===== src/rtl/seg7_matrix_scanner.sv =====
// seg7_matrix_scanner
// Time-multiplexed 7-segment driver for a packed vector of signed elements.
// A load captures the vector into a shadow register. The shadow is promoted
// to the display register only at a frame wrap, so a frame never mixes two
// results. Each element is shown in its own refresh slot. Each slot starts
// with a blanking window that suppresses ghosting.
// Optional build macro: NEG_BLINK_EN. When it is defined, a frame counter
// exists and negative digits blank their segments while frame_counter[3] is
// set. The sign indicator stays lit during those frames.
module seg7_matrix_scanner #(
  parameter int ELEM_W    = 4,
  parameter int N_ELEMS   = 4,
  parameter int SLOT_CYC  = 1024,
  parameter int BLANK_CYC = 16
) (
  input  logic                        clk,
  input  logic                        rst_n,
  input  logic [N_ELEMS*ELEM_W-1:0]   matrix_c,
  input  logic                        load,
  output logic [6:0]                  seg,
  output logic                        sign,
  output logic [N_ELEMS-1:0]          digit_sel,
  output logic                        frame_start,
  output logic                        pending
);

  localparam int VEC_W = N_ELEMS * ELEM_W;
  localparam int CNT_W = (SLOT_CYC > 1) ? $clog2(SLOT_CYC) : 1;
  localparam int IDX_W = (N_ELEMS > 1) ? $clog2(N_ELEMS) : 1;

  localparam logic [CNT_W-1:0]   LAST_CNT  = CNT_W'(SLOT_CYC - 1);
  localparam logic [CNT_W-1:0]   BLANK_CNT = CNT_W'(BLANK_CYC);
  localparam logic [CNT_W-1:0]   ZERO_CNT  = CNT_W'(0);
  localparam logic [IDX_W-1:0]   LAST_IDX  = IDX_W'(N_ELEMS - 1);
  localparam logic [IDX_W-1:0]   ZERO_IDX  = IDX_W'(0);
  localparam logic [IDX_W-1:0]   ONE_IDX   = IDX_W'(1);
  localparam logic [N_ELEMS-1:0] SEL_ONE   = N_ELEMS'(1);

  // Magnitude-to-segment decode; magnitudes above 8 are outside the legal range.
  function automatic logic [6:0] seg_decode(input logic [4:0] mag);
    logic [6:0] pattern;
    case (mag)
      5'd0:    pattern = 7'b0111111;
      5'd1:    pattern = 7'b0000110;
      5'd2:    pattern = 7'b1011011;
      5'd3:    pattern = 7'b1001111;
      5'd4:    pattern = 7'b1100110;
      5'd5:    pattern = 7'b1101101;
      5'd6:    pattern = 7'b1111101;
      5'd7:    pattern = 7'b0000111;
      5'd8:    pattern = 7'b1111111;
      default: pattern = 7'b0000000;
    endcase
    return pattern;
  endfunction

  logic [VEC_W-1:0]   shadow_r;
  logic [VEC_W-1:0]   disp_r;
  logic               pending_r;
  logic [CNT_W-1:0]   cnt_r;
  logic [IDX_W-1:0]   idx_r;
  logic [6:0]         seg_r;
  logic               sign_r;
  logic [N_ELEMS-1:0] sel_r;
  logic               fs_r;
`ifdef NEG_BLINK_EN
  logic [3:0]         frame_cnt_r;
`endif

  logic               slot_end_s;
  logic               frame_wrap_s;
  logic               blank_s;
  logic [ELEM_W-1:0]  elem_s;
  logic               neg_s;
  logic [ELEM_W:0]    ext_s;
  logic [ELEM_W:0]    mag_s;
  logic [4:0]         mag5_s;
  logic [6:0]         seg_val_s;

  assign slot_end_s   = (cnt_r == LAST_CNT);
  assign frame_wrap_s = slot_end_s && (idx_r == LAST_IDX);
  assign blank_s      = (cnt_r < BLANK_CNT);

  // Select the current element and form its segment pattern from |element|.
  always_comb begin
    elem_s    = disp_r[int'(idx_r)*ELEM_W +: ELEM_W];
    neg_s     = elem_s[ELEM_W-1];
    ext_s     = {elem_s[ELEM_W-1], elem_s};
    mag_s     = ext_s;
    mag5_s    = 5'd0;
    seg_val_s = 7'b0000000;
    // One extra bit so the most negative value keeps its full magnitude.
    if (neg_s) begin
      mag_s = (~ext_s) + {{ELEM_W{1'b0}}, 1'b1};
    end else begin
      mag_s = ext_s;
    end
    mag5_s[ELEM_W:0] = mag_s;
`ifdef NEG_BLINK_EN
    if (neg_s && frame_cnt_r[3]) begin
      seg_val_s = 7'b0000000;
    end else begin
      seg_val_s = seg_decode(mag5_s);
    end
`else
    seg_val_s = seg_decode(mag5_s);
`endif
  end

  // Slot cycle counter and digit index; the index advances once per slot.
  always_ff @(posedge clk or negedge rst_n) begin
    if (!rst_n) begin
      cnt_r <= ZERO_CNT;
      idx_r <= ZERO_IDX;
    end else if (slot_end_s) begin
      cnt_r <= ZERO_CNT;
      if (idx_r == LAST_IDX) begin
        idx_r <= ZERO_IDX;
      end else begin
        idx_r <= idx_r + ONE_IDX;
      end
    end else begin
      cnt_r <= cnt_r + CNT_W'(1);
    end
  end

  // Shadow capture and the pending flag; a load that coincides with a wrap keeps pending set.
  always_ff @(posedge clk or negedge rst_n) begin
    if (!rst_n) begin
      shadow_r  <= {VEC_W{1'b0}};
      pending_r <= 1'b0;
    end else if (load) begin
      shadow_r  <= matrix_c;
      pending_r <= 1'b1;
    end else if (frame_wrap_s) begin
      pending_r <= 1'b0;
    end
  end

  // Promote the shadow to the display register only at a frame wrap.
  always_ff @(posedge clk or negedge rst_n) begin
    if (!rst_n) begin
      disp_r <= {VEC_W{1'b0}};
    end else if (frame_wrap_s && pending_r) begin
      disp_r <= shadow_r;
    end
  end

`ifdef NEG_BLINK_EN
  // Frame counter that sets the blink phase of negative digits.
  always_ff @(posedge clk or negedge rst_n) begin
    if (!rst_n) begin
      frame_cnt_r <= 4'd0;
    end else if (frame_wrap_s) begin
      frame_cnt_r <= frame_cnt_r + 4'd1;
    end
  end
`endif

  // Registered display outputs, blanked at the start of every slot.
  always_ff @(posedge clk or negedge rst_n) begin
    if (!rst_n) begin
      seg_r  <= 7'b0000000;
      sign_r <= 1'b0;
      sel_r  <= {N_ELEMS{1'b0}};
      fs_r   <= 1'b0;
    end else begin
      fs_r <= (cnt_r == ZERO_CNT) && (idx_r == ZERO_IDX);
      if (blank_s) begin
        seg_r  <= 7'b0000000;
        sign_r <= 1'b0;
        sel_r  <= {N_ELEMS{1'b0}};
      end else begin
        seg_r  <= seg_val_s;
        sign_r <= neg_s;
        sel_r  <= SEL_ONE << idx_r;
      end
    end
  end

  assign seg         = seg_r;
  assign sign        = sign_r;
  assign digit_sel   = sel_r;
  assign frame_start = fs_r;
  assign pending     = pending_r;

endmodule


===== config.mk =====
export PLATFORM = asap7
export DESIGN_NAME = seg7_matrix_scanner
export DESIGN_NICKNAME = d
export VERILOG_FILES = /design/src/rtl/seg7_matrix_scanner.sv
export SDC_FILE = /design/constraint.sdc
export NUM_CORES = 1
export LEC_CHECK = 0
export ABC_AREA = 1
export BUFFER_PORTS_ARGS = -buffer_cell BUFx3_ASAP7_75t_R
export CAP_MARGIN = 20
export CELL_PAD_IN_SITES_DETAIL_PLACEMENT = 0
export CELL_PAD_IN_SITES_GLOBAL_PLACEMENT = 1
export CORE_MARGIN = 3
export CORE_UTILIZATION = 49
export CORNER = WC
export DETAILED_ROUTE_END_ITERATION = 10
export PLACE_DENSITY_LB_ADDON = 0.1
export SYNTH_ARGS = -nofsm -noshare
export SYNTH_HDL_FRONTEND = slang
export SYNTH_SLANG_ARGS = --single-unit

===== constraint.sdc =====
# times in ps, capacitances in fF
create_clock -name clk -period 491 [get_ports clk]
set_input_delay 24.55 -clock clk [delete_from_list [all_inputs] [get_ports clk]]
set_output_delay 24.55 -clock clk [all_outputs]
set_load 5 [all_outputs]

==> impl_metrics.py, run 1 <==
metrics = {
    "status": {
        "status": "finished, final reports clean",
    },
    "sta": {
        "finalSetupViolCount": 0,
        "rsz0062_at_grt": "no",
        "fin_tns_setup_ps": 0,
        "period_minus_slack_ps": 462,
        "fin_crit_sh_pct": 94.1,
        "clock.fmax_mhz": 2170,
        "max_slew_margin_pct": 45.7,
        "maxSlewViolCount": 0,
        "fin_hold_ws_ps": 6.59,
        "worst_slack_ps": 29.2,
        "hold_viol": 0,
        "worst_slew_pin_slew_ps": 174,
        "fin_skew_ps": 8.18,
    },
    "routing": {
        "via_count": 2820,
        "drt-wirelength-per-cell_um": 1.42,
        "firstDrtPassIters": 3,
        "viasPerCell": 5.30,
        "drtIter0Drc": 90,
        "ant_nets": 0,
        "drt_wl_total_um": 758,
        "wl_m4_um": 76,
        "m3_length_um": 349,
        "drc": 0,
        "m2Wirelength_um": 315,
    },
    "clocking": {
        "numCtsBuffers": 9,
        "cts_tree": "done",
        "postCtsSetupBuffers": 0,
        "root_buffer": "BUFx2",
        "clk_latency_ps": 93,
        "clkTransAtPathRegs_ps": 44,
        "cts_sinks": 58,
        "h-tree-depth": 3,
        "cts_buffer_depth": 2,
    },
    "layout": {
        "synthToLayoutAreaGrowth_pct": 27.4,
        "final_cells": 532,
        "fillers": 477,
        "post-route-util_pct": 65.8,
        "drive_gt1_share_pct": 34.7,
        "design_area_um2": 58.1,
        "nets": 478,
        "n_antenna_cell": 0,
    },
    "critical_path": {
        "critPathBufInv": 1,
        "crit_type": "flip-flop to flip-flop",
        "slowest_stage": "DFFASRHQNx1",
        "worstReg2RegStart": "cnt_r[3]$_DFF_PN0_",
        "endpoint_kind": "flip-flop",
        "crit_chain": "NOR2x1, NAND2x1, NOR2x2, NAND2x2, NOR2x2, NAND2x2, NOR2x2, BUFx5, NAND3x1, NAND2x2",
        "critPathRequiredTime_ps": 576,
        "ff2ff_path_depth": 10,
        "crit_path_end": "disp_r[8]$_DFFE_PN0P_",
        "crit_path_max_fanout": 16,
        "cp.depth": 10,
        "critPathLaunch": "cnt_r[3]$_DFF_PN0_",
        "crit_arrival_ps": 546,
        "start_kind": "flip-flop",
        "crit_family": "simple AND/OR/NAND/NOR gates",
        "reg2reg_to": "disp_r[8]$_DFFE_PN0P_",
        "cp_slowest_stage_delay_ps": 118,
        "r2r_setup_slack_ps": 29,
    },
    "grt": {
        "grt_max_degree": 49,
        "grt_pass1_vias": 2662,
        "grt_pass1_wl_mm": 1.24,
        "grt_overflow": 0,
        "grt_usage_pct": 3.87,
    },
    "floorplanning": {
        "die_h_um": 15.6,
        "dieArea_um2": 245,
        "die_w_um": 15.6,
        "ioPinCount": 33,
        "coreArea_um2": 88.2,
        "core.rowCount": 34,
        "start_util_pct": 51.6,
    },
    "logic_synthesis": {
        "synthTopCellsByCount": "DFFASRHQNx1 (58), INVx1 (56), NOR2x1 (42)",
        "synth.area.top_cells": "DFFASRHQNx1 (48%), NOR2x1 (8.1%), OAI21x1 (6.7%), NAND3x1 (6.0%), INVx1 (5.4%)",
        "yosysTopAreaCell": "DFFASRHQNx1",
        "ys.flop_type": "DFFASRHQNx1",
        "synthArstFlopShare_pct": 100,
        "synth_top_area_share_pct": 48.3,
        "yosysSeqAreaShare_pct": 48.3,
        "synth.distinct_cells": 29,
        "synthCells": 305,
        "post-synth-top-count-cell": "DFFASRHQNx1",
        "ys_ff_latch": 58,
        "yosys_warnings": 1,
        "avgSynthCellArea_um2": 0.149,
        "syn_area_um2": 45.6,
    },
    "power": {
        "power_uw": 174,
        "max-vdd-ir-drop_uv": 1040,
        "p_per_area_nw_per_um2": 3000,
        "p_leak_nw": 607,
    },
    "worst_hold_path": {
        "hp-class": "input port to flip-flop",
        "hp-start": "matrix_c[1]",
        "min_path_cells": 4,
    },
    "placement": {
        "pre_cts_slack_ps": 34.5,
        "placed_cells": 456,
        "hpwl_um": 551,
        "gp_congestion": 0.514,
        "dpl_cell_area_um2": 52.1,
        "numPortBuffers": 32,
    },
    "run": {
        "cap_violations": 0,
    },
}
[cells in the final DEF (no fill, tap or decap), types with 2 or more instances in the layout]
cell type    instances
XOR2x2              10
NOR2x1              42
NOR2x2               4
BUFx8                2
OA21x2               3
NAND2x2             13
BUFx2               78
INVx2                4
TIEHIx1             58
XNOR2x2              2
AND2x2               6
DFFASRHQNx1         58
AO21x1              16
AOI21x1              7
NAND2x1             15
AND3x1               4
BUFx3               32
AO22x1               2
NAND3x1             17
OAI21x1             26
INVx1               55
[worst min-delay path: cells and delay by family]
kind,cells,cell delay (ps)
buf+inv,3,73
compound gates,1,28
[kinds of logic (layout without fill, tap and decap cells)]
| group | after synthesis | count (layout) | share of synthesized area, % |
|---|---|---|---|
| buffers and inverters | 74 | 176 | 9.02 |
| XOR/XNOR | 12 | 12 | 4.22 |
| AO/OA/AOI/OAI | 57 | 57 | 13.6 |
| other | 1 | 58 | 0.0960 |
| flip-flops | 58 | 58 | 48.3 |
| AND/OR/NAND/NOR | 103 | 103 | 24.8 |
[repair_timing]
action / 4_1_cts / 5_1_grt
hold buffers: 35 / 25
hold endpoints to repair: 64 / 24
setup endpoints to repair: 0 / 0
[where the power goes]
group          switching, mW  internal (mW)  total, mW
clock network         0.0374         0.0368     0.0742
registers            0.00198         0.0759     0.0780
logic                 0.0107         0.0106     0.0218
total                 0.0500          0.123      0.174
[registers in the layout (all words and copies together) (netlist names)]
register / cells
cnt_r: 10
digit_sel: 4
disp_r: 16
frame_start: 1
idx_r: 2
pending: 1
seg: 7
shadow_r: 16
sign: 1
[area by class of cell]
type	count	area, um2	share of cell area [%]
inverter	60	2.76	4.75
tie	58	2.54	4.37
timing repair buffer	100	7.87	13.6
clock inverter	1	0.0729	0.126
tap	68	1.98	3.42
clock buffer	15	1.43	2.46
sequential	58	22.0	37.9
multi-input combinational	172	19.4	33.5
[how the worst min path moves through the flow]
| stage | to | slack [ps] |
|---|---|---|
| after global placement | shadow_r[1]$_DFFE_PN0P_ | 57 |
| after CTS | shadow_r[12]$_DFFE_PN0P_ | 0.6 |
| after detailed placement | shadow_r[5]$_DFFE_PN0P_ | 58 |
| final | shadow_r[1]$_DFFE_PN0P_ | 7 |
| after global routing | shadow_r[4]$_DFFE_PN0P_ | 0.7 |
| after floorplan | cnt_r[0]$_DFF_PN0_ | -4 |
[per-layer routing]
metal	share of wire [%]	global-route usage, %
M2	42	8.33
M3	46	7.25
M4	10	2.01
M5	2.2	1.38
M6	0	0
M7	0	0
Note: power is estimated with default switching activity, not from simulation.
==> inputs of run 2 (changes only) <==
Settings changed: RECOVER_POWER set to 25.
==> run 2 against run 1 <==
Net effect:
- the flow now finishes with violations (slew limit)
- worst setup slack unchanged
- non-clock buffer count unchanged
- first-iteration DRC count is the same
==> impl_metrics.py, run 2 (synthesis gave the netlist of run 1 again) <==
metrics = {
    "clocking": {
        "numCtsBuffers": 9,
        "clkTransAtPathRegs_ps": 44,
        "postCtsSetupBuffers": 0,
        "cts_buffer_depth": 2,
        "cts_sinks": 58,
        "clk_latency_ps": 93,
        "root_buffer": "BUFx2",
        "holdBufCountCts": 35,
        "cts_tree": "done",
        "h-tree-depth": 3,
    },
    "sta": {
        "fin_crit_sh_pct": 94.1,
        "fin_skew_ps": 8.18,
        "rsz0062_at_grt": "no",
        "worst_slew_pin_slew_ps": 330,
        "max_slew_margin_pct": -3.05,
        "hold_viol": 0,
        "clock.fmax_mhz": 2170,
        "maxSlewViolCount": 49,
        "period_minus_slack_ps": 462,
        "finalSetupViolCount": 0,
        "worst_slack_ps": 29.2,
        "fin_tns_setup_ps": 0,
    },
    "routing": {
        "drc": 0,
        "m3_length_um": 349,
        "ant_nets": 0,
        "drtIter0Drc": 90,
        "m2Wirelength_um": 315,
        "firstDrtPassIters": 3,
        "via_count": 2821,
        "drt-wirelength-per-cell_um": 1.43,
        "viasPerCell": 5.30,
        "wl_m4_um": 76,
        "drt_wl_total_um": 759,
    },
    "floorplanning": {
        "ioPinCount": 33,
        "dieArea_um2": 245,
        "die_w_um": 15.6,
        "coreArea_um2": 88.2,
        "start_util_pct": 51.6,
        "core.rowCount": 34,
        "die_h_um": 15.6,
    },
    "placement": {
        "gp_congestion": 0.514,
        "numPortBuffers": 32,
        "pre_cts_slack_ps": 34.5,
        "hpwl_um": 551,
    },
    "grt": {
        "grt_pass1_wl_mm": 1.24,
        "grt_usage_pct": 3.87,
        "grt_pass1_vias": 2662,
        "grt_overflow": 0,
        "grt_max_degree": 49,
    },
    "critical_path": {
        "crit_type": "flip-flop to flip-flop",
        "slowest_stage": "DFFASRHQNx1",
        "crit_path_max_fanout": 16,
        "cp_slowest_stage_delay_ps": 118,
        "crit_family": "simple AND/OR/NAND/NOR gates",
        "endpoint_kind": "flip-flop",
        "critPathRequiredTime_ps": 576,
        "critPathBufInv": 1,
        "start_kind": "flip-flop",
        "crit_chain": "NOR2x1, NAND2x1, NOR2x2, NAND2x2, NOR2x2, NAND2x2, NOR2x2, BUFx5, NAND3x1, NAND2x2",
        "crit_arrival_ps": 546,
    },
    "layout": {
        "n_antenna_cell": 0,
        "final_common_cell": "BUFx2",
        "nets": 478,
        "fillers": 476,
        "post-route-util_pct": 65.7,
        "mostFrequentLayoutCells": "BUFx2 (80), DFFASRHQNx1 (58), TIEHIx1 (58)",
        "reg_top3": "disp_r x16, shadow_r x16, cnt_r x10",
        "synthToLayoutAreaGrowth_pct": 27.2,
        "drive_gt1_share_pct": 34.7,
    },
    "power": {
        "p_per_area_nw_per_um2": 3000,
        "p_int_uw": 123,
        "clkPwrFrac_pct": 42.7,
        "switching_share_pct": 28.8,
        "power_frac_seq_pct": 44.9,
        "switchingPower_uw": 50.0,
        "power_uw": 174,
        "comb_power_share_pct": 12.4,
        "p_leak_nw": 605,
        "max-vdd-ir-drop_uv": 1040,
    },
    "status": {
        "violations": "slew limit",
        "status": "complete, but fails checks",
    },
    "run": {
        "cap_violations": 0,
    },
    "worst_hold_path": {
        "hp-class": "input port to flip-flop",
    },
}
-- run 2: cell types whose count changed in the layout (fill, tap and decap cells not counted) --
cell / change
BUFx2: +2
BUFx6f: -1
BUFx3: -1
-- run 2: cell type report --
| cell class | count | area [um2] | area share [%] |
|---|---|---|---|
| Tap cell | 68 | 1.98 | 3.42 |
| Timing Repair Buffer | 100 | 7.79 | 13.4 |
| Sequential cell | 58 | 22.0 | 37.9 |
| Multi-Input combinational cell | 172 | 19.4 | 33.5 |
| Tie cell | 58 | 2.54 | 4.38 |
| Clock inverter | 1 | 0.0729 | 0.126 |
| Inverter | 60 | 2.76 | 4.75 |
| Clock buffer | 15 | 1.43 | 2.46 |
-- run 2: through the flow --
| stage | cell area [um2] | instances | hold WS (ps) |
|---|---|---|---|
| after floorplan | 48.1 | 362 | -3.70 |
| after global placement | 52.1 | 456 | 57.3 |
| after detailed placement | 52.1 | 456 | 57.6 |
| after CTS | 56.2 | 507 | 0.580 |
| after global routing | 58.0 | 532 | 0.682 |
| final | 58.0 | 532 | 6.59 |
-- run 2: power by group through the flow --
stage               clock network, mW  registers, mW  logic [mW]
finish                         0.0742         0.0780      0.0216
global route                   0.0791         0.0782      0.0230
CTS                            0.0753         0.0780      0.0183
detailed placement                  0         0.0803      0.0144
global placement                    0         0.0803      0.0144
floorplan                           0         0.0801     0.00942
-- run 2: final timing paths --
kind	to	slack, ps	depth (start not counted)	startpoint
max in group asynchronous	disp_r[6]$_DFFE_PN0P_	311	5	rst_n
hold reg to reg	cnt_r[0]$_DFF_PN0_	85	0	cnt_r[0]$_DFF_PN0_
setup reg to reg	disp_r[8]$_DFFE_PN0P_	29	10	cnt_r[3]$_DFF_PN0_
min in group asynchronous	seg[0]$_DFF_PN0_	26	5	rst_n
setup / recovery	disp_r[8]$_DFFE_PN0P_	29	10	cnt_r[3]$_DFF_PN0_
hold / removal	shadow_r[1]$_DFFE_PN0P_	7	4	matrix_c[1]
-- run 2: metal layers --
metal	global-route usage (%)	part of all wire (%)	vias to the layer above
M1	-	-	1180
M2	8.33	42	1521
M3	7.25	46	94
M4	2.01	10	24
M5	1.38	2.2	2
M6	0	0	0
M7	0	0	-
-- run 2: tightest hold or removal path: stages --
cell and delay (ps):
BUFx2 23, BUFx3 24, BUFx2 26, AO21x1 28
==> inputs of run 3 (changes only) <==
Settings changed: PLACE_DENSITY set to 0.78, PLACE_DENSITY_LB_ADDON 0.1 to not set.
==> run 3 against run 2 <==
Net effect:
- the run still ends with slew limit unresolved
- critical endpoint is now disp_r[9]$_DFFE_PN0P_
- clock skew increased by 2.7 ps
- design area decreased by 0.70%
- final cell count decreased by 1.7%
- largest power group is now clock
- maximum frequency decreased by 0.28%
- die area unchanged
- critical path type unchanged
- non-clock buffer count decreased by 9
- first-iteration DRC count decreased by 13%
- sequential cell count unchanged
- sequential power about the same
- count of clock-buffer cells in the layout decreased by 1
- core utilization decreased by 0.46 points
- power increased by 5.5%
==> impl_metrics.py, run 3 (synthesis gave the netlist of run 1 again) <==
metrics = {
    "status": {
        "status": "complete, but fails checks",
        "violations": "slew limit",
    },
    "clocking": {
        "h-tree-depth": 3,
        "cts_tree": "done",
        "clkTransAtPathRegs_ps": 49,
        "clk_latency_ps": 94,
        "numCtsBuffers": 9,
        "root_buffer": "BUFx2",
        "cts_sinks": 58,
        "cts_buffer_depth": 2,
    },
    "power": {
        "clkPwrFrac_pct": 46.3,
        "power_frac_seq_pct": 42.5,
        "p_per_area_nw_per_um2": 3190,
        "switchingPower_uw": 53.2,
        "comb_power_share_pct": 11.2,
        "p_int_uw": 130,
        "p_leak_nw": 604,
        "switching_share_pct": 29.0,
        "power_uw": 183,
        "max-vdd-ir-drop_uv": 1330,
    },
    "critical_path": {
        "reg2reg_to": "disp_r[9]$_DFFE_PN0P_",
        "crit_arrival_ps": 525,
        "start_kind": "flip-flop",
        "crit_path_end": "disp_r[9]$_DFFE_PN0P_",
        "critPathRequiredTime_ps": 553,
        "r2r_setup_slack_ps": 28,
        "critPathLaunch": "cnt_r[0]$_DFF_PN0_",
        "endpoint_kind": "flip-flop",
        "ff2ff_path_depth": 10,
        "crit_type": "flip-flop to flip-flop",
        "worstReg2RegStart": "cnt_r[0]$_DFF_PN0_",
        "crit_path_max_fanout": 10,
    },
    "floorplanning": {
        "coreArea_um2": 88.2,
        "die_h_um": 15.6,
        "die_w_um": 15.6,
        "dieArea_um2": 245,
        "ioPinCount": 33,
        "start_util_pct": 51.6,
        "core.rowCount": 34,
    },
    "sta": {
        "finalSetupViolCount": 0,
        "fin_tns_setup_ps": 0,
        "max_slew_margin_pct": -0.634,
        "fin_hold_ws_ps": 6.16,
        "hold_viol": 0,
        "worst_slew_pin_slew_ps": 322,
        "maxSlewViolCount": 44,
        "clock.fmax_mhz": 2160,
        "fin_crit_sh_pct": 94.3,
        "period_minus_slack_ps": 463,
        "fin_skew_ps": 10.9,
        "rsz0062_at_grt": "no",
    },
    "placement": {
        "gp_congestion": 0.519,
        "hpwl_um": 545,
        "numPortBuffers": 32,
        "dpl_cell_area_um2": 52.2,
    },
    "run": {
        "cap_violations": 0,
    },
    "layout": {
        "nets": 469,
        "reg_top3": "disp_r x16, shadow_r x16, cnt_r x10",
        "design_area_um2": 57.6,
        "n_antenna_cell": 0,
        "drive_gt1_share_pct": 33.4,
        "final_common_cell": "BUFx2",
        "mostFrequentLayoutCells": "BUFx2 (68), DFFASRHQNx1 (58), TIEHIx1 (58)",
        "synthToLayoutAreaGrowth_pct": 26.3,
    },
    "grt": {
        "grt_overflow": 0,
        "grtUsagem3_pct": 7.52,
        "grt_pass1_vias": 2669,
        "top_usage_layer": "M2",
        "grt_pass1_wl_mm": 1.27,
        "grt_usage_pct": 3.96,
        "use_m4_pct": 2.36,
        "grt_max_degree": 50,
        "grt_use_m2_pct": 8.48,
    },
    "worst_hold_path": {
        "hp-class": "input port to flip-flop",
    },
    "routing": {
        "drt_wl_total_um": 767,
        "drtIter0Drc": 78,
        "drt-wirelength-per-cell_um": 1.47,
        "firstDrtPassIters": 2,
        "ant_nets": 0,
        "wl_m4_um": 72,
        "m3_length_um": 360,
        "viasPerCell": 5.35,
        "m2Wirelength_um": 314,
        "via_count": 2800,
        "drc": 0,
    },
}
[run 3: changes by cell type in the layout (fill, tap and decap cells not counted), sizes merged]
cell  before  now
BUF      115  105
INV       61   62
[run 3: area by class of cell]
cell class,instances,area (um2)
Fill cell,478,30.7
Clock inverter,2,0.160
Clock buffer,14,1.55
Timing Repair Buffer,91,7.17
Tap cell,68,1.98
Tie cell,58,2.54
Multi-Input combinational cell,172,19.4
Inverter,60,2.76
Sequential cell,58,22.0
[run 3: routing by layer]
| layer | vias up | part of all wire [%] |
|---|---|---|
| M7 | - | 0 |
| M6 | 0 | 0 |
| M5 | 0 | 2.3 |
| M4 | 18 | 9.4 |
| M3 | 75 | 47 |
| M2 | 1545 | 41 |
| M1 | 1162 | - |
[run 3: worst min-delay path by stage]
stage,start,endpoint,slack (ps),depth (start not counted)
after floorplan,rst_n,cnt_r[0]$_DFF_PN0_,-4,0
after global placement,matrix_c[1],shadow_r[1]$_DFFE_PN0P_,57,2
after detailed placement,matrix_c[11],shadow_r[11]$_DFFE_PN0P_,58,2
after CTS,load,shadow_r[15]$_DFFE_PN0P_,2,2
after global routing,matrix_c[0],shadow_r[0]$_DFFE_PN0P_,0.1,4
final,matrix_c[1],shadow_r[1]$_DFFE_PN0P_,6,4
[run 3: critical path, cell delays in order, from the launching register on]
cell and delay, ps:
DFFASRHQNx1 120, NOR2x2 37, NAND2x2 27, NOR2x2 25
NAND2x2 20, NOR2x2 23, NAND2x2 25, NOR2x2 30
BUFx3 62, NAND3x1 33, NAND2x2 27
[run 3: timing repair]
item,4_1_cts,5_1_grt
endpoints found under the hold margin,65,7
hold buffers,46,5
setup buffers,0,0
[run 3: stage by stage]
stage               std cells  setup slack, ps  util [%]
floorplan                 362             32.9         -
global route              523             8.82      65.2
CTS                       518             27.2      65.0
global placement          456             40.7      59.1
finish                    523             27.9      65.2
detailed placement        456             36.6      59.1
[run 3: power groups by stage]
stage          logic, mW  clock network [mW]  registers, mW
3_3_place_gp      0.0142                   0         0.0803
6_report          0.0206              0.0849         0.0779
4_1_cts           0.0201              0.0858         0.0779
5_1_grt           0.0219              0.0897         0.0781
2_1_floorplan    0.00942                   0         0.0801
3_5_place_dp      0.0143                   0         0.0803
